$ cat config.mk
export PLATFORM = ihp-sg13g2
export DESIGN_NAME = riscv_uart_tx
export DESIGN_NICKNAME = d
export VERILOG_FILES = /design/src/rtl/riscv_uart_tx.sv
export SDC_FILE = /design/constraint.sdc
export NUM_CORES = 1
export LEC_CHECK = 0
export ABC_AREA = 1
export BUFFER_PORTS_ARGS = -buffer_cell sg13g2_buf_2
export CAP_MARGIN = 20
export CELL_PAD_IN_SITES_DETAIL_PLACEMENT = 1
export CELL_PAD_IN_SITES_GLOBAL_PLACEMENT = 2
export CORE_UTILIZATION = 42
export CTS_BUF_LIST = sg13g2_buf_4 sg13g2_buf_8
export DETAILED_ROUTE_END_ITERATION = 12
export PLACE_DENSITY_LB_ADDON = 0.2
export SLEW_MARGIN = 25
export SYNTH_ARGS = -nofsm -noshare
export SYNTH_HDL_FRONTEND = slang
export SYNTH_SLANG_ARGS = --single-unit
$ cat constraint.sdc
create_clock -name i_riscv_clk -period 3.23 [get_ports i_riscv_clk]
set_clock_uncertainty 0.15 [all_clocks]
set_input_delay 0.4845 -clock i_riscv_clk [delete_from_list [all_inputs] [get_ports i_riscv_clk]]
set_output_delay 0.4845 -clock i_riscv_clk [all_outputs]
set_load 0.02 [all_outputs]
$ cat src/rtl/riscv_uart_tx.sv
// Memory-mapped 8N1 UART transmitter with a one-byte holding register in front of the shifter.
// Define RISCV_UART_TX_PARITY_EN to insert an even-parity bit between the data bits and the stop bit.
module riscv_uart_tx #(
    parameter int CLKS_PER_BIT = 434,
    parameter int CNT_W        = $clog2(CLKS_PER_BIT)
) (
    input  logic       i_riscv_clk,
    input  logic       i_riscv_rst,
    input  logic       i_riscv_uart_tx_wren,
    input  logic [7:0] i_riscv_uart_tx_wdata,
    output logic       o_riscv_uart_tx_busy,
    output logic       o_riscv_uart_tx_serial,
    output logic       o_riscv_uart_tx_done
);

    localparam logic [CNT_W-1:0] CNT_MAX = CNT_W'(CLKS_PER_BIT - 1);

    typedef enum logic [2:0] {
        IDLE,
        START,
        DATA,
`ifdef RISCV_UART_TX_PARITY_EN
        PARITY,
`endif
        STOP
    } state_t;

    state_t           state_q, state_d;
    logic [CNT_W-1:0] cnt_q, cnt_d;
    logic [2:0]       bit_q, bit_d;
    logic [7:0]       shift_q, shift_d;
    logic [7:0]       hold_q, hold_d;
    logic             busy_q, busy_d;
    logic             serial_q, serial_d;
    logic             done_q, done_d;
    logic             cnt_term;

    assign cnt_term = (cnt_q == CNT_MAX);

    // Write handshake: wren is a one-cycle store strobe with no back-pressure. It is
    // accepted only when the registered busy is low; otherwise it is silently dropped.
    always_comb begin
        state_d  = state_q;
        cnt_d    = cnt_q;
        bit_d    = bit_q;
        shift_d  = shift_q;
        hold_d   = hold_q;
        busy_d   = busy_q;
        done_d   = 1'b0;
        serial_d = 1'b1;

        if (i_riscv_uart_tx_wren && !busy_q) begin
            hold_d = i_riscv_uart_tx_wdata;
            busy_d = 1'b1;
        end

        case (state_q)
            IDLE: begin
                if (busy_q) begin
                    shift_d = hold_q;
                    busy_d  = 1'b0;
                    cnt_d   = '0;
                    bit_d   = '0;
                    state_d = START;
                end
            end
            START: begin
                if (cnt_term) begin
                    cnt_d   = '0;
                    bit_d   = '0;
                    state_d = DATA;
                end else begin
                    cnt_d = cnt_q + 1'b1;
                end
            end
            DATA: begin
                if (cnt_term) begin
                    cnt_d = '0;
                    if (bit_q == 3'd7) begin
`ifdef RISCV_UART_TX_PARITY_EN
                        state_d = PARITY;
`else
                        state_d = STOP;
`endif
                    end else begin
                        bit_d = bit_q + 3'd1;
                    end
                end else begin
                    cnt_d = cnt_q + 1'b1;
                end
            end
`ifdef RISCV_UART_TX_PARITY_EN
            PARITY: begin
                if (cnt_term) begin
                    cnt_d   = '0;
                    state_d = STOP;
                end else begin
                    cnt_d = cnt_q + 1'b1;
                end
            end
`endif
            STOP: begin
                if (cnt_term) begin
                    done_d = 1'b1;
                    cnt_d  = '0;
                    // A queued byte starts immediately so back-to-back frames have no idle gap.
                    if (busy_q) begin
                        shift_d = hold_q;
                        busy_d  = 1'b0;
                        bit_d   = '0;
                        state_d = START;
                    end else begin
                        state_d = IDLE;
                    end
                end else begin
                    cnt_d = cnt_q + 1'b1;
                end
            end
            default: state_d = IDLE;
        endcase

        // The line is registered, so it is derived from the state being entered.
        case (state_d)
            START:   serial_d = 1'b0;
            DATA:    serial_d = shift_d[bit_d];
`ifdef RISCV_UART_TX_PARITY_EN
            PARITY:  serial_d = ^shift_d;
`endif
            default: serial_d = 1'b1;
        endcase
    end

    always_ff @(posedge i_riscv_clk) begin
        if (i_riscv_rst) begin
            state_q  <= IDLE;
            cnt_q    <= '0;
            bit_q    <= '0;
            shift_q  <= '0;
            hold_q   <= '0;
            busy_q   <= 1'b0;
            serial_q <= 1'b1;
            done_q   <= 1'b0;
        end else begin
            state_q  <= state_d;
            cnt_q    <= cnt_d;
            bit_q    <= bit_d;
            shift_q  <= shift_d;
            hold_q   <= hold_d;
            busy_q   <= busy_d;
            serial_q <= serial_d;
            done_q   <= done_d;
        end
    end

    assign o_riscv_uart_tx_busy   = busy_q;
    assign o_riscv_uart_tx_serial = serial_q;
    assign o_riscv_uart_tx_done   = done_q;

endmodule
# [Yosys cells after proc, flatten, opt, wreduce, memory -nomap -nowiden]
# Cells that the tools add are included.
[totals] reg_bits=34 in_bits=11 out_inout_bits=3 wordCells=54
[op_classes] addsub=2 order_cmp=1 eq_ne=8 mux=27 n_bitwise=1 n_reduce_logical=7
[ops] op="$mux 3" count=10
[ops] op="$pmux 3 s4" count=2
[ops] op="$mux 9" count=2
[ops] op="$pmux 9 s2" count=1
[ops] op="$mux 8" count=2
[ops] op="$pmux 8 s2" count=1
[ops] op="$add 9x1->9 const B" count=1
[ops] op="$eq 3x2->1 const B" count=3
[ops] op="$eq 9x9->1 const B" count=1
[ops] op="$eq 3x1->1 const B" count=2
[ops] op="$mux 1" count=6
[ops] op="$lt 3x4->1 const B" count=1
[ops] op="$pmux 1 s2" count=2
[ops] op="$add 3x1->3 const B" count=1
[ops] op="$bmux 1 s3" count=1
[ops] op="$eq 3x3->1 const B" count=1
[ops] op="$logic_not 3->1" count=1
[ops] op="$reduce_or 3->1" count=1
[ops] op="$ne 2x2->1 const B" count=1
[ops] op="$reduce_and 2->1" count=1
[ops] op="$reduce_bool 2->1" count=1
[ops] op="$reduce_or 2->1" count=1
[ops] op="$logic_and 1x1->1" count=1
[ops] op="$logic_not 1->1" count=1
[ops] op="$not 1->1" count=1

# [Logic depth before layout (Yosys ltp)]
[logic_depth] depth_word=7 ltp_mapped=17 ltp_nobuf=17

# [Worst setup path before layout]
# Ideal clock, no wire load.
[synth_timing] path_type="register to register" start="reg cnt_q[3]" end="reg serial_q (netlist: o_riscv_uart_tx_serial)" setup_time_ns=0.119 arrival_time_ns=1.180 required_ns=2.961 slack_ns=1.781 path_stages_with_launch=14 n_path_buf=1 synth_period_minus_slack_ns=1.449 cell_sequence="dfrbpq_1 > nor3_2 > nand3_1 > nand2_2 > nand2_2 > buf_4 > o21ai_1 > nand2_1 > nand3_1 > nand2_1 > nand2_1 > nand2_1 > nand2_1 > nand2_1"
[synth_between] elab_chain_len=6
[synth_lines] element="from (decl)" line_no="29" source="logic [CNT_W-1:0] cnt_q, cnt_d;"
[synth_lines] element="from (signal assigned)" line_no="145" source="cnt_q <= cnt_d;"
[synth_lines] element="$eq 9x9->1 *" line_no="38" source="assign cnt_term = (cnt_q == CNT_MAX);"
[synth_lines] element="$mux 3 (tied with other cells)" line_no="103" source="if (cnt_term) begin"
[synth_lines] element="$pmux 3 s4 or $pmux 8 s2 (tied branches)" line_no="57" source="case (state_q)"
[synth_lines] element="$bmux 1 s3" line_no="125" source="DATA: serial_d = shift_d[bit_d];"
[synth_lines] element="$mux 1 (implied by the code)" line_no="125"
[synth_lines] element="$pmux 1 s2 *" line_no="123" source="case (state_d)"
[synth_lines] element="to (signal assigned)" line_no="150" source="serial_q <= serial_d;"
[synth_lines] element="to (decl)" line_no="34" source="logic serial_q, serial_d;"
# Every way passes the cells marked *; elsewhere a longest branch is shown, timed or not. The select of a mux whose other input is x is not followed.
# A chain may end at the register's enable or synchronous reset.

# [Worst setup path in the final report]
[layout_timing] start="reg cnt_q[0]" end="reg serial_q (netlist: o_riscv_uart_tx_serial)"
# The elaborated chain is that of the path after synthesis.

==> results.sh <==
export IMPL_cts_setup_buffers=0
export IMPL_most_common_layout_cells="inv_1 (39), nand2_1 (39), nor2_1 (33), dfrbpq_1 (33), tiehi (33)"
export IMPL_power_density_nw_per_um2=241.0
export IMPL_place_area_um2=3554
export IMPL_dieArea_um2=14920
export IMPL_routed_wl_mm=5.775
export IMPL_grt_pass1_wl_mm=9.727
export IMPL_setup_violations=0
export IMPL_regArea_um2=1617
export IMPL_cpMostUsedCell="nand2_1"
export IMPL_yosys_top_cells_area="dfrbpq_1 (51%), nand2_1 (8.9%), nor2_1 (7.5%)"
export IMPL_setup_tns_ns=0
export IMPL_avgSynthCellArea_um2=13.93
export IMPL_route_detailed_drc=0
export IMPL_cp_data_arrival_time_ns=1.80
export IMPL_cts_buffer_depth=2
export IMPL_setup_slack_ns=1.399
export IMPL_hp_start="cnt_q[8]$_SDFFE_PP0P_"
export IMPL_overflow=0
export IMPL_vias_per_cell=5.116
export IMPL_nWellTaps=0
export IMPL_syn_area_um2=3190
export IMPL_hold_depth=1
export IMPL_slowest_delay_ns=0.22
export IMPL_path_max_fanout=8
export IMPL_area_growth_pct=16.72
export IMPL_cap_viol_max_count=0
export IMPL_drv_slew=0
export IMPL_hold_viol_final=0
export IMPL_cp_top_family="simple AND/OR/NAND/NOR gates"
export IMPL_start_util=0.4415
export IMPL_hp_class="flop to flop"
export IMPL_worstHoldEndpoint="cnt_q[8]$_SDFFE_PP0P_"
export IMPL_required_ns=3.20
export IMPL_wl_per_cell_um=19.71
export IMPL_crit_path_top_delay_cell="dfrbpq_1"
export IMPL_seq_power_share=0.657
export IMPL_cts_resized=0
export IMPL_die_width_um=122.1
export IMPL_core_um2=7225
export IMPL_p_leak_nw=200.0
export IMPL_hold_buffers=0
export IMPL_path_depth=14
export IMPL_finalPower_mw=0.8975
export IMPL_num_rows=22
export IMPL_gp_congestion=0.4555
export IMPL_synth_seq_cells=33
export IMPL_ioPinCount=14
export IMPL_synthDistinctLibCells=22
export IMPL_clockPowerShare=0.244
export IMPL_synthCells=229
export IMPL_cts_root_buf="buf_4"
export IMPL_antenna_found_initial=0
export IMPL_rsz0062_at_grt="no"
export IMPL_end_kind="flop"
export IMPL_htree_levels=3
export IMPL_drt_first_iter_violations=56
export IMPL_dp_hpwl_mm=4.467
export IMPL_critical_path_class="flop to flop"
export IMPL_insertion_delay_ns=0.23
export IMPL_combPwrFrac=0.099
export IMPL_path_buf_inv=1
export IMPL_yosys_area_top_type="dfrbpq_1"
export IMPL_tritoncts="built"
export IMPL_drv_fanout=0
export IMPL_fp_dieH_um=122.1
export IMPL_holdWs_ns=0.1479
export IMPL_drive_above_1_share=0.1058
export IMPL_cts_sinks=33
export IMPL_swShare=0.1962
export IMPL_dpl_worst_slack_ns=1.389
export IMPL_worst_pin_slew_ns=0.2422
export IMPL_yosysTopAreaCellShare=0.5068
export IMPL_switching_power_mw=0.1761
export IMPL_final_area_um2=3723
export IMPL_dr_pass1_iters=4
export IMPL_worstReg2RegEnd="o_riscv_uart_tx_serial$_SDFF_PP1_"
export IMPL_ir_worst_vdd_uv=3587
export IMPL_nets=299
export IMPL_clk_pin_slew_ns=0.04
export IMPL_ant_nets=0
export IMPL_r2r_slack_ns=1.40
export IMPL_slew_headroom=0.9034
export IMPL_routed_via_count=1499
export IMPL_fin_crit_ns=1.831
export IMPL_path_cells="nand2_2, nor2_2, nand3_1, nand2_2, nand2_2, buf_1, o21ai_1, nand2_1, nand3_1, nand2_1, nand2_1, nand2_1, nand2_1, nand2_1"
export IMPL_synth_yosys_seq_area_share=0.5068
export IMPL_numCtsBuffers=9
export IMPL_n_antenna_cell=0
export IMPL_fillers=539
export IMPL_grt_max_degree=9
export IMPL_grt_pass1_vias=1629
export IMPL_cp_start_kind="flop"
export IMPL_p_int_mw=0.7212
export IMPL_status="completed"
export IMPL_period_share=0.5670
export IMPL_io_buffers=13
export IMPL_gr_usage_all_layers=0.06119
export IMPL_multiInputGateArea_um2=1334
export IMPL_max_freq_mhz=546.0
export IMPL_r2r_start="cnt_q[0]$_SDFFE_PP0P_"
export IMPL_synth_warnings=1
export IMPL_reg2regPathDepth=14
layout make-up:
cell class | count | share of cell area
multi-input cells | 156 | 0.3582
tie cells | 33 | 0.06433
flip-flops and latches | 33 | 0.4342
clock buffers | 9 | 0.03509
repair buffers | 21 | 0.04727
clock inverters | 7 | 0.01023
inverters | 34 | 0.05068
stage by stage:
step,utilization,instances
floorplan,-,261
global placement,0.4920,277
detailed placement,0.4920,277
CTS,0.5153,293
global route,0.5153,293
finish,0.5153,293
per-layer routing:
metal	up-vias	wire [um]	track usage
Metal5	-	0	0
Metal3	6	2490	0.09484
Metal2	643	3254	0.1571
Metal1	850	-	-
Metal4	0	29	0
synthesized netlist by cell type, drive strengths merged:
| cell | number |
|---|---|
| a221oi | 3 |
| xor2 | 1 |
| nand2 | 43 |
| o21ai | 18 |
| nand3b | 1 |
| and2 | 1 |
| a22oi | 3 |
| nor3 | 3 |
| tiehi | 1 |
| nand3 | 16 |
| inv | 34 |
| nand2b | 9 |
| nor2b | 4 |
| a21oi | 19 |
| nor2 | 35 |
| buf | 5 |
| dfrbpq | 33 |
flip-flops by register name, indices dropped and copies added, names as in the netlist:
name                    cells
bit_q                       3
cnt_q                       9
hold_q                      8
o_riscv_uart_tx_busy        1
o_riscv_uart_tx_done        1
o_riscv_uart_tx_serial      1
shift_q                     8
state_q                     2
worst max-delay path by stage:
stage | slack, ns | endpoint | from
2_1_floorplan | 1.78 | o_riscv_uart_tx_serial$_SDFF_PP1_ | cnt_q[3]$_SDFFE_PP0P_
3_3_place_gp | 1.45 | o_riscv_uart_tx_serial$_SDFF_PP1_ | cnt_q[0]$_SDFFE_PP0P_
3_5_place_dp | 1.39 | o_riscv_uart_tx_serial$_SDFF_PP1_ | cnt_q[0]$_SDFFE_PP0P_
4_1_cts | 1.38 | o_riscv_uart_tx_serial$_SDFF_PP1_ | cnt_q[0]$_SDFFE_PP0P_
5_1_grt | 1.18 | o_riscv_uart_tx_serial$_SDFF_PP1_ | cnt_q[0]$_SDFFE_PP0P_
6_report | 1.40 | o_riscv_uart_tx_serial$_SDFF_PP1_ | cnt_q[0]$_SDFFE_PP0P_
power by group through the flow:
stage,clock network [mW],registers [mW],logic [mW]
after detailed placement,0,0.596,0.0891
after floorplan,0,0.595,0.0627
after global routing,0.246,0.591,0.103
after CTS,0.227,0.589,0.0897
after global placement,0,0.595,0.0870
final,0.219,0.589,0.0887
logic make-up (layout without fill, tap and decap cells):
group	after synthesis	count (layout)	share of synthesized area
AO/OA/AOI/OAI	43	43	0.1291
AND/OR/NAND/NOR	112	112	0.2844
other	1	33	0.002275
XOR/XNOR	1	1	0.004551
buffers and inverters	39	71	0.07281
flip-flops	33	33	0.5068
Note: power is estimated with default switching activity, not from simulation.
